<file path="config.mk">
export PLATFORM = asap7
export DESIGN_NAME = posit_norm_adjust_p
export DESIGN_NICKNAME = d
export VERILOG_FILES = /design/src/rtl/posit_norm_adjust_p.sv
export SDC_FILE = /design/constraint.sdc
export NUM_CORES = 1
export LEC_CHECK = 0
export BUFFER_PORTS_ARGS = -buffer_cell BUFx2_ASAP7_75t_R
export CAP_MARGIN = 15
export CORE_ASPECT_RATIO = 1.4
export CORE_MARGIN = 1.5
export CORE_UTILIZATION = 35
export CORNER = WC
export DETAILED_ROUTE_END_ITERATION = 10
export PLACE_DENSITY_LB_ADDON = 0.08
export SYNTH_ARGS = -nofsm -noshare
export SYNTH_HDL_FRONTEND = slang
export SYNTH_SLANG_ARGS = --single-unit
</file>
<file path="constraint.sdc">
# times in ps, capacitances in fF
create_clock -name clk -period 1169 [get_ports clk]
set_input_delay 116.9 -clock clk [delete_from_list [all_inputs] [get_ports clk]]
set_output_delay 116.9 -clock clk [all_outputs]
set_load 1 [all_outputs]
</file>
<file path="src/rtl/posit_norm_adjust_p.sv">
// posit_norm_adjust_p: normalises a posit mantissa product and applies the matching saturating scale correction.
// Define NORM_LZC_EN to do the whole left shift in one cycle with a leading-zero count instead of STEP/1 steps.
module posit_norm_adjust_p #(
  parameter int MANT_W = 64,
  parameter int SCALE_W = 10,
  parameter int ES = 3,
  parameter int STEP = 4
) (
  input  logic                      clk,
  input  logic                      reset,
  input  logic                      start,
  input  logic [SCALE_W-1:0]        scale_in,
  input  logic [MANT_W-1:0]         mant_in,
  output logic                      busy,
  output logic                      done,
  output logic [MANT_W-1:0]         mant_adj,
  output logic [SCALE_W-1:0]        scale_out,
  output logic [$clog2(MANT_W):0]   shift_amt,
  output logic                      sticky,
  output logic                      rshift,
  output logic                      zero,
  output logic                      sat,
  output logic [ES-1:0]             adj_exp,
  output logic [SCALE_W-ES-2:0]     adj_regime,
  output logic                      exp_sign
);
  localparam int SHW = $clog2(MANT_W) + 1;
  localparam int WW = SCALE_W + SHW + 1;
  localparam logic signed [WW-1:0] SMAX = WW'((1 << (SCALE_W - 1)) - 1);
  localparam logic signed [WW-1:0] SMIN = ~SMAX;
  typedef enum logic [1:0] {IDLE, SHIFT, DONE} state_t;
  state_t state, state_n;
  logic [MANT_W-1:0] work, work_n;
  logic [SHW-1:0] lsh;
  logic signed [WW-1:0] delta, wide;
  logic signed [SCALE_W-1:0] scale_s;
  logic [SCALE_W-1:0] scale_n;
  logic ovf;
`ifdef NORM_LZC_EN
  logic [SHW-1:0] lz;
  // Highest set bit below the overflow position wins, giving its distance to MANT_W-2.
  always_comb begin
    lz = '0;
    for (int i = 0; i < MANT_W - 1; i++) if (work[i]) lz = SHW'(MANT_W - 2 - i);
  end
`endif
  always_comb begin
    state_n = state;
    work_n = work;
    delta = '0;
    lsh = '0;
    case (state)
      IDLE: state_n = start ? SHIFT : IDLE;
      SHIFT:
        if (work == '0 || work[MANT_W-1] || work[MANT_W-2]) begin
          state_n = DONE;
          work_n = work[MANT_W-1] ? work >> 1 : work;
          delta = work[MANT_W-1] ? WW'(1) : '0;
        end else begin
`ifdef NORM_LZC_EN
          lsh = lz;
          state_n = DONE;
`else
          lsh = (work[MANT_W-2 -: STEP] == '0) ? SHW'(STEP) : SHW'(1);
`endif
          work_n = work << lsh;
          delta = -WW'(lsh);
        end
      DONE: state_n = IDLE;
      default: state_n = IDLE;
    endcase
  end
  assign scale_s = signed'(scale_out);
  assign wide = WW'(scale_s) + delta;
  assign ovf = wide > SMAX || wide < SMIN;
  assign scale_n = wide > SMAX ? SMAX[SCALE_W-1:0] : wide < SMIN ? SMIN[SCALE_W-1:0] : wide[SCALE_W-1:0];
  always_ff @(posedge clk) begin
    if (!reset) begin
      state <= IDLE;
      work <= '0;
      mant_adj <= '0;
      scale_out <= '0;
      shift_amt <= '0;
      sticky <= 1'b0;
      rshift <= 1'b0;
      zero <= 1'b0;
      sat <= 1'b0;
    end else begin
      state <= state_n;
      if (state == IDLE && start) begin
        work <= mant_in;
        scale_out <= scale_in;
        shift_amt <= '0;
        sticky <= 1'b0;
        rshift <= 1'b0;
        zero <= 1'b0;
        sat <= 1'b0;
      end else if (state == SHIFT) begin
        work <= work_n;
        scale_out <= scale_n;
        shift_amt <= shift_amt + lsh;
        sat <= sat | ovf;
        zero <= work == '0;
        if (work[MANT_W-1]) begin
          sticky <= work[0];
          rshift <= 1'b1;
        end
        // Publish the result as DONE is entered so it is valid alongside the done pulse.
        if (state_n == DONE) mant_adj <= work_n;
      end
    end
  end
  assign busy = state == SHIFT;
  assign done = state == DONE;
  assign adj_exp = scale_out[ES-1:0];
  assign adj_regime = scale_out[SCALE_W-2:ES];
  assign exp_sign = scale_out[SCALE_W-1];
endmodule

</file>
# Word-level counts from Yosys, hierarchy flattened
# Index checks and enable logic that the tools add are counted.
[totals]
regBits = 151
inputBits = 77
[op_classes]
bitwise = 3
eq_ne = 3
n_reduce_logical = 11
muxes = 17
shifts = 1
order_cmp = 2
add_sub_neg = 3
[ops]
columns = ["cell", "n"]
rows = [
  ["$mux 64", 3],
  ["$logic_not 64->1", 1],
  ["$shl 64x3->64", 1],
  ["$mux 63", 1],
  ["$mux 10", 4],
  ["$mux 18", 2],
  ["$add 10x18->18", 1],
  ["$gt 18x10->1 const B", 1],
  ["$lt 18x10->1 const B", 1],
  ["$neg 3->18", 1],
  ["$mux 3", 3],
  ["$add 7x7->7", 1],
  ["$eq 2x2->1 const B", 2],
  ["$logic_not 4->1", 1],
  ["$pmux 2 s2", 1],
  ["$logic_or 1x1->1", 3],
  ["$reduce_and 3->1", 1],
  ["$eq 2x1->1 const B", 1],
  ["$logic_not 2->1", 1],
  ["$mux 1", 2],
  ["$mux 2", 1],
  ["$not 1->1", 2],
  ["$reduce_and 2->1", 1],
  ["$reduce_bool 2->1", 1],
  ["3 further kinds", 3],
]

# Depth between registers and ports, before layout
# Gate-level depths: netlist (run 1).
[logic_depth]
word_depth = 11
mapped_depth = 18

# Worst setup path after synthesis (run 1)
# OpenSTA, ideal clock, no wires.
[synth_timing]
kind = "register -> register"
start = "register work[51]"
end = "register scale_out[8]"
setup_time_ps = 8.2
path_stages_with_launch = 19
n_path_buf = 3
period_less_slack_ps = 862.1
slack_ps = 306.9
required_time_ps = 1160.8
t_arrival_ps = 853.9
path_cell_list = "DFFHQNx1 -> AND4x1 -> AND5x1 -> AND5x1 -> AO31x2 -> BUFx6f -> OR3x1 -> BUFx2 -> NAND2x1 -> AND2x2 -> FAx1 -> AND3x1 -> INVx1 -> OR5x1 -> OR3x1 -> AND3x1 -> OR3x1 -> AO32x1 -> BUFx3"
[synth_via]
elab_chain_cells = 11
[synth_rtl]
columns = ["item", "line", "source"]
rows = [
  ["from (decl)", "33", "logic [MANT_W-1:0] work, work_n;"],
  ["from (signal assigned)", "91", "work <= mant_in;"],
  ["from (signal assigned)", "99", "work <= work_n;"],
  ["$logic_not 64->1 *", "55", "if (work == '0 || work[MANT_W-1] || work[MANT_W-2]) begin"],
  ["$logic_or 1x1->1 * (2 in a row)", "55", ""],
  ["$mux 18 *", "55", ""],
  ["$mux 18 *", "52", "case (state)"],
  ["$add 10x18->18 *", "74", "assign wide = WW'(scale_s) + delta;"],
  ["$lt 18x10->1", "76", "assign scale_n = wide > SMAX ? SMAX[SCALE_W-1:0] : wide < SMIN ? SMIN[SCALE_W-1:0] : wide[SCALE_W-1:0];"],
  ["$mux 10", "76", ""],
  ["$mux 10 *", "76", ""],
  ["$mux 10 *", "98", "end else if (state == SHIFT) begin"],
  ["$mux 10 *", "90", "if (state == IDLE && start) begin"],
  ["to (signal assigned)", "92", "scale_out <= scale_in;"],
  ["to (signal assigned)", "100", "scale_out <= scale_n;"],
  ["to (decl)", "17", "output logic [SCALE_W-1:0] scale_out,"],
]
# Every way passes the cells marked *; elsewhere a longest branch is shown, timed or not. The select of a mux whose other input is x is not followed.
# A chain may end at the register's enable or synchronous reset.

# Final worst setup path (run 1)
[layout_timing]
start = "register work[63]"
end = "register scale_out[6]"
[layout_via]
elab_chain_cells = 11
[layout_rtl]
columns = ["item", "line"]
rows = [
  ["$logic_not 64->1", "55"],
  ["$logic_or 1x1->1 (2 in a row)", "55"],
  ["$mux 18 *", "55"],
  ["$mux 18 *", "52"],
  ["$add 10x18->18 *", "74"],
  ["$lt 18x10->1", "76"],
  ["$mux 10", "76"],
  ["$mux 10 *", "76"],
  ["$mux 10 *", "98"],
  ["$mux 10 *", "90"],
]
# Marked as above.

==> flow_summary.toml, run 1 <==
[clock_tree]
cts_setup_buffers = 0
cts.reportedPaths.clkPinSlew_ps = 19
cts_resized = 0
cts-buffers-inserted = 17
cts-root-buf = "BUFx8"
postCtsHoldBufs = 0
cts_buffer_depth = 2
worstSkewPairLatency_ps = 117
clock-sinks = 150
cts_tree = "done"
htree_levels = 4

[critical_path]
critPathCaptureType = "flop"
worstPathArrival_ps = 1007
worstPathRequired_ps = 1258
crit_type = "flop to flop"
cp_max_fo = 36
cp-start-kind = "flop"

[route]
ant_nets = 0
drtPass1Iterations = 4
drt-total-wl_um = 3907
drtIter0Drc = 240
wire_per_inst_um = 2.777
drc = 0
vias = 10700
avgViaCountPerCell = 7.605

[synth]
synth_xor_area_frac = 0.01335
synth_top_area_frac = 0.3310
synth_compound_area_frac = 0.3292
synth_largest_area_cell = "DFFHQNx1"
synth_adder_area_share = 0.003089
async_flop_share = 0
ys_seq_elements = 150
syn_area_um2 = 132.2
syn_area_per_cell_um2 = 0.1163
yosys_warnings = 1
yosysUniqueCellTypes = 33
synth_cells = 1136
synth_ff_type = "DFFHQNx1"
synth_comb_area_leader = "compound AO/OA/AOI/OAI gates"
yosys.area_share.simple = 0.2052
synth_area_leaders = "DFFHQNx1 33%, AO21x1 9.6%, OA211x2 7.5%"
syn-num-nets = 1215
synth_seq_area_share = 0.3310

[timing]
finalHoldViolations = 0
setup_tns_ps = 0
period_minus_slack_ps = 918.5
worst_clock_skew_ps = 10.98
period_share = 0.7857
worst_pin_slew_ps = 269.0
finalSetupViolCount = 0
rsz0062_at_grt = "no"
drv_slew = 0
max_freq_mhz = 1089
relSlewSlack = 0.1593

[placed_design]
gp_congestion = 0.5600
hpwlAfterDp_um = 2731
place.port_buffers = 172

[grt]
grt_pass1_wl_um = 5731
grt_usage = 0.09084
gr-total-overflow = 0
grt_max_degree = 76
grt_pass1_vias = 9502

[power_and_ir_drop]
vdd_drop_max_mv = 1.421
leakagePower_nw = 2036
p_switching_uw = 119.2
clkPwrFrac = 0.376
p_int_uw = 285.3
switching_share = 0.2932
combPwrFrac = 0.270
powerDensity_nw_per_um2 = 2716
seq_power_share = 0.353
power_uw = 406.5

[floorplan]
io_pins = 174
num_rows = 84
dieArea_um2 = 504.8
start_util = 0.3561
die_w_um = 19.42
die_h_um = 25.99
core_um2 = 371.1

[outcome]
status = "completed"

[cells_and_area]
antenna_cells = 0
drive_gt1_frac = 0.4334
final_nets = 1305
area_growth_pct = 13.27

[job]
timing.max_cap.violations = 0

[min_path]
hold_path.class = "input pin to flop"
[routing by layer]
metal	vias to the layer above	routed length (um)	GRT usage
M1	4085	-	-
M7	-	0	0
M6	0	0	0
M5	0	117	0.02375
M3	577	1859	0.1791
M4	108	303	0.02905
M2	5930	1627	0.2094
[Yosys cell counts, types with 2 or more instances]
master    number
OR5x1          2
OR3x1         34
AND5x1         9
AOI211x1      11
AOI21x1        5
AO221x1        3
OAI21x1        2
AND2x2        89
OA21x2        86
OA211x2       85
AO32x1         4
AO21x1       145
AND4x1        12
INVx1        159
FAx1           2
DFFHQNx1     150
AO222x2       32
BUFx2        115
AO22x1        13
OA31x2         3
OR2x2          4
NOR2x1         4
XNOR2x2       11
AND3x1        55
NAND2x1       93
[layout by cell type (no fill, tap or decap), types with 2 or more instances in the layout]
| cell type | Yosys | routed |
|---|---|---|
| BUFx2 | 115 | 183 |
| INVx1 | 159 | 158 |
| DFFHQNx1 | 150 | 148 |
| AO21x1 | 145 | 144 |
| NAND2x1 | 93 | 93 |
| AND2x2 | 89 | 89 |
| OA21x2 | 86 | 86 |
| OA211x2 | 85 | 85 |
| AND3x1 | 55 | 55 |
| OR3x1 | 34 | 34 |
| AO222x2 | 32 | 32 |
| BUFx16f | 0 | 16 |
| AO22x1 | 13 | 13 |
| AND4x1 | 12 | 12 |
| AOI211x1 | 11 | 11 |
| XNOR2x2 | 11 | 11 |
| AND5x1 | 9 | 9 |
| AOI21x1 | 5 | 5 |
| INVx3 | 0 | 5 |
| NOR2x1 | 4 | 4 |
| OR2x2 | 4 | 4 |
| AO32x1 | 4 | 4 |
| BUFx3 | 1 | 4 |
| AO221x1 | 3 | 3 |
| OA31x2 | 3 | 3 |
| BUFx10 | 0 | 3 |
| OAI21x1 | 2 | 2 |
| OR5x1 | 2 | 2 |
| FAx1 | 2 | 2 |
| INVx5 | 0 | 2 |
| BUFx4f | 0 | 2 |
[sequential cells by signal, indices dropped and copies added (netlist names)]
| signal | cells |
|---|---|
| sat | 1 |
| work | 64 |
| state | 2 |
| scale_out | 10 |
| shift_amt | 7 |
| zero | 1 |
| rshift | 1 |
| mant_adj | 63 |
| sticky | 1 |
[cell type report]
class	instances	area [um2]
fill	1984	221.4
multi-input combinational	709	72.81
sequential	150	43.78
timing repair buffer	188	13.84
inverter	159	6.969
clock buffer	24	6.663
tap	168	4.899
clock inverter	8	0.6853
tie	1	0.04374
[final timing paths]
kind / from / endpoint / slack (ps) / depth (start not counted)
max: work[63] / scale_out[6] / 251 / 14
min: scale_in[9] / scale_out[9] / 48 / 3
min reg2reg: rshift / rshift / 90 / 1
max reg2reg: work[63] / scale_out[6] / 251 / 14
[worst max-delay path, stage by stage (launching register included)]
cell and delay [ps]:
DFFHQNx3 168, AND3x1 70, AND5x1 73, AO31x2 66
OR3x1 76, NAND2x1 31, AND2x2 39, FAx1 59
AND3x1 51, INVx1 17, OR5x1 77, OA31x2 48
XNOR2x2 42, AO221x1 35, AND3x1 37
[cells by family after synthesis]
family	Yosys count
and+or+nand+nor	304
DFF	150
adders and majority gates	2
other	1
buffers and inverters	276
xor gates and xnor gates	11
AOI/OAI and AO/OA	392
[power groups by stage]
stage	Clock [mW]	Combinational [mW]	Sequential [mW]
after floorplan	0	0.0950	0.144
after global placement	0	0.110	0.147
after detailed placement	0	0.110	0.147
after CTS	0.155	0.110	0.144
after global routing	0.160	0.115	0.144
final	0.153	0.110	0.144
[metrics by stage]
| step | instances | utilization | setup WS (ps) | cell area (um2) | hold WS (ps) |
|---|---|---|---|---|---|
| finish | 1407 | 0.4034 | 250.5 | 149.7 | 47.87 |
| global route | 1407 | 0.4034 | 221.3 | 149.7 | 42.23 |
| CTS | 1407 | 0.4034 | 252.3 | 149.7 | 43.20 |
| detailed placement | 1375 | 0.3836 | 252.3 | 142.3 | 87.90 |
| global placement | 1375 | 0.3836 | 271.1 | 142.3 | 87.38 |
| floorplan | 1136 | - | 306.9 | 132.2 | 83.20 |
(Power assumes the default switching activity.)
==> inputs of run 2 (changes only) <==
- clock period: 1169 -> 880 ps (I/O delays scaled with it)
==> flow_summary.toml, run 2 (synthesized netlist as in run 1, its figures left out) <==
[outcome]
status = "completed"

[route]
drtIter0Drc = 270
drtPass1Iterations = 4
drc = 0
dr_wl_m4_um = 295
wire_per_inst_um = 2.749
m2_length_um = 1608
ant_nets = 0
vias = 10680
avgViaCountPerCell = 7.560
m3_length_um = 1874
drt-total-wl_um = 3882

[critical_path]
worstPathRequired_ps = 983
cp_max_fo = 46
critPathBufInv = 2
rr_endpoint = "work[47]"
startpoint = "work[51]"
worstPathArrival_ps = 924
cp_slowest_cell = "DFFHQNx1"
regToRegSetupSlack_ps = 59
crit_family = "simple AND/OR/NAND/NOR gates"
timing.rr.start = "work[51]"
critPathCaptureType = "flop"
cp_common_cell = "AND5x1"
cp_cell_sequence = "AND4x1 -> AND5x1 -> AND5x1 -> AO31x2 -> BUFx3 -> NOR2x1 -> BUFx2 -> OA211x2 -> OR3x1 -> AND2x2"
reg2reg_depth = 10
cp-start-kind = "flop"
slowest_delay_ps = 103
crit_type = "flop to flop"

[placed_design]
placed_cell_area_um2 = 142.9
place_inst = 1380
place.port_buffers = 172
hpwlAfterDp_um = 2665
gp_congestion = 0.5483

[cells_and_area]
fin_area_um2 = 150.6
reg_top3 = "work x64, mant_adj x63, scale_out x10"
area_growth_pct = 13.95
largest_reg_flops = 64
layout_commonest_cell = "BUFx2"
antenna_cells = 0
fillers = 1979
drive_gt1_frac = 0.4357
instances_no_fill = 1412
final_cell_mix = "183 x BUFx2, 158 x INVx1, 148 x DFFHQNx1"
largest_register = "work"
final_nets = 1310

[clock_tree]
worstSkewPairLatency_ps = 115
clock-sinks = 150
cts-root-buf = "BUFx8"
cts-buffers-inserted = 17
postCtsHoldBufs = 0
cts_setup_buffers = 0
cts_tree = "done"
htree_levels = 4
cts_resized = 0
cts.reportedPaths.clkPinSlew_ps = 19
cts_buffer_depth = 2

[floorplan]
die_h_um = 25.99
io_pins = 174
dieArea_um2 = 504.8
die_w_um = 19.42
core_um2 = 371.1
start_util = 0.3561
num_rows = 84

[timing]
drv_slew = 0
worst_clock_skew_ps = 9.118
max_freq_mhz = 1218
relSlewSlack = 0.1081
setup_tns_ps = 0
finalHoldViolations = 0
worst_pin_slew_ps = 285.4
period_minus_slack_ps = 821.2
rsz0062_at_grt = "no"
period_share = 0.9331
finalSetupViolCount = 0

[grt]
gr-total-overflow = 0
grt_pass1_vias = 9711
grt_pass1_wl_um = 5790
grt_usage = 0.09053
grt_max_degree = 94

[min_path]
whs_endpoint = "work[63]"
min_from = "mant_in[63]"
hold_path.class = "input pin to flop"
hold_depth = 3

[power_and_ir_drop]
powerDensity_nw_per_um2 = 3640
vdd_drop_max_mv = 1.607
leakagePower_nw = 2060

[job]
timing.max_cap.violations = 0
==> run 2: layer usage <==
metal	up-vias	share of wire	track usage
M1	4095	-	-
M2	5941	0.41	0.2080
M3	542	0.48	0.1801
M4	97	0.076	0.02738
M5	0	0.027	0.02390
M6	0	0	0
M7	-	0	0
==> run 2: area by class of cell <==
| type | instances | area [um2] | area share |
|---|---|---|---|
| well taps | 168 | 4.899 | 0.03253 |
| clock inverters | 4 | 0.2916 | 0.001936 |
| tie cells | 1 | 0.04374 | 0.0002905 |
| flip-flops and latches | 150 | 43.78 | 0.2908 |
| multi-input cells | 709 | 72.81 | 0.4835 |
| repair buffers | 193 | 14.42 | 0.09576 |
| inverters | 159 | 6.969 | 0.04628 |
| clock buffers | 28 | 7.363 | 0.04890 |
==> run 2: worst max-delay path by stage <==
stage / endpoint / depth (start not counted)
global route: scale_out[6] / 15
floorplan: scale_out[8] / 18
detailed placement: scale_out[6] / 15
global placement: scale_out[6] / 15
finish: work[47] / 10
CTS: scale_out[6] / 15
==> run 2: report_power, final <==
| part | internal [mW] | total, mW | switching (mW) |
|---|---|---|---|
| clock network | 0.139 | 0.211 | 0.0716 |
| registers | 0.177 | 0.190 | 0.0119 |
| logic | 0.0731 | 0.148 | 0.0730 |
==> run 2: tightest hold or removal path: stages <==
cell and delay (ps):
BUFx2 24, NAND2x1 19, AOI21x1 17
==> run 2: stage by stage <==
stage	setup slack, ps	total power [mW]	hold WS [ps]	utilization
2_1_floorplan	17.91	0.3172	83.20	-
3_3_place_gp	74.62	0.3424	90.00	0.3852
3_5_place_dp	64.94	0.3417	90.14	0.3852
4_1_cts	61.92	0.5511	10.49	0.4058
5_1_grt	36.95	0.5653	9.481	0.4058
6_report	58.84	0.5482	16.41	0.4058
==> inputs of run 3 (changes only) <==
- CTS_BUF_LIST: not set -> BUFx16f_ASAP7_75t_R
==> flow_summary.toml, run 3 (synthesized netlist as in run 1, its figures left out) <==
[min_path]
whs_endpoint = "work[63]"
hold_path.class = "input pin to flop"
min_from = "mant_in[63]"
hold_depth = 3

[timing]
finalSetupViolCount = 0
setup_tns_ps = 0
finalHoldViolations = 0
drv_slew = 0
worst_pin_slew_ps = 278.8
rsz0062_at_grt = "no"
max_freq_mhz = 1225
relSlewSlack = 0.1287
worst_clock_skew_ps = 11.19
period_share = 0.9279
period_minus_slack_ps = 816.6

[route]
wire_per_inst_um = 2.744
drtIter0Drc = 289
drtPass1Iterations = 4
drc = 0
drt-total-wl_um = 3875
avgViaCountPerCell = 7.560
ant_nets = 0
vias = 10680

[power_and_ir_drop]
switching_share = 0.2964
p_int_uw = 369.3
p_switching_uw = 156.4
leakagePower_nw = 2042
seq_power_share = 0.360
power_uw = 527.7
clkPwrFrac = 0.360
powerDensity_nw_per_um2 = 3523
combPwrFrac = 0.280
vdd_drop_max_mv = 1.719

[clock_tree]
cts_resized = 0
cts-root-buf = "BUFx16f"
worstSkewPairLatency_ps = 89
postCtsHoldBufs = 0
htree_levels = 4
cts_setup_buffers = 0
cts.reportedPaths.clkPinSlew_ps = 17
cts_buffer_depth = 2
clock-sinks = 150
cts-buffers-inserted = 17
cts_tree = "done"

[floorplan]
start_util = 0.3561
die_h_um = 25.99
core_um2 = 371.1
io_pins = 174
dieArea_um2 = 504.8
num_rows = 84
die_w_um = 19.42

[critical_path]
regToRegSetupSlack_ps = 63
worstPathRequired_ps = 941
rr_endpoint = "scale_out[6]"
timing.rr.start = "work[51]"
crit_type = "flop to flop"
cp_max_fo = 5
reg2reg_depth = 15
worstPathArrival_ps = 877
critPathCaptureType = "flop"
cp-start-kind = "flop"

[grt]
grt_pass1_wl_um = 5792
grt_max_degree = 94
grt_usage = 0.09048
grt_pass1_vias = 9715
gr-total-overflow = 0

[placed_design]
hpwlAfterDp_um = 2665
place.port_buffers = 172
gp_congestion = 0.5483

[job]
timing.max_cap.violations = 0

[cells_and_area]
layout_commonest_cell = "BUFx2"
seqCellArea_um2 = 43.78
drive_gt1_frac = 0.4333
reg_top3 = "work x64, mant_adj x63, scale_out x10"
area_growth_pct = 13.35
largest_reg_flops = 64
fillers = 1986
largest_register = "work"
multi_input_area_um2 = 72.81
final_cell_mix = "180 x BUFx2, 161 x INVx1, 148 x DFFHQNx1"
final_nets = 1310
antenna_cells = 0

[outcome]
status = "completed"
[run 3: cell types whose count changed in the layout (fill, tap and decap cells not counted), sizes merged]
cell  before  now
BUF      221  212
INV      163  172
[run 3: routing by layer]
metal,vias up,wire [um],GRT usage
M7,-,0,0
M6,0,0,0
M5,0,95,0.02085
M4,91,290,0.03019
M3,524,1874,0.1798
M2,5965,1614,0.2082
M1,4095,-,-
[run 3: worst max path at each step]
| stage | endpoint | slack [ps] | start |
|---|---|---|---|
| floorplan | scale_out[8] | 18 | work[51] |
| global placement | scale_out[6] | 75 | work[16] |
| detailed placement | scale_out[6] | 65 | work[51] |
| CTS | scale_out[6] | 62 | work[16] |
| global route | work[51] | 36 | work[16] |
| finish | scale_out[6] | 63 | work[51] |
[run 3: worst max-delay path: stages, from the launching register on]
cell,delay (ps)
DFFHQNx1,102
AND4x1,56
AND5x1,66
AND5x1,70
AO31x2,39
OR3x1,52
NAND2x1,28
AND2x2,39
FAx1,37
AND3x1,45
INVx1,17
OR5x1,77
OA31x2,48
XNOR2x2,43
AO221x1,35
AND3x1,37
[run 3: final cells by class]
| cell class | count | area share |
|---|---|---|
| Clock inverter | 13 | 0.005159 |
| Inverter | 159 | 0.04653 |
| Timing Repair Buffer | 193 | 0.09626 |
| Multi-Input combinational cell | 709 | 0.4861 |
| Tap cell | 168 | 0.03270 |
| Clock buffer | 19 | 0.04069 |
| Sequential cell | 150 | 0.2923 |
| Tie cell | 1 | 0.0002920 |
[run 3: stage by stage]
step	instance area (um2)	util	hold slack [ps]	setup slack [ps]	instances
2_1_floorplan	132.2	-	83.20	17.91	1136
3_3_place_gp	142.9	0.3852	90.00	74.62	1380
3_5_place_dp	142.9	0.3852	90.14	64.94	1380
4_1_cts	149.8	0.4037	41.57	62.24	1412
5_1_grt	149.8	0.4037	41.40	35.98	1412
6_report	149.8	0.4037	47.21	63.42	1412
[run 3: power by group through the flow]
| stage | clock network, mW | registers [mW] | logic [mW] |
|---|---|---|---|
| after detailed placement | 0 | 0.194 | 0.147 |
| final | 0.190 | 0.190 | 0.148 |
| after CTS | 0.192 | 0.190 | 0.148 |
| after floorplan | 0 | 0.191 | 0.126 |
| after global placement | 0 | 0.194 | 0.148 |
| after global routing | 0.199 | 0.191 | 0.155 |
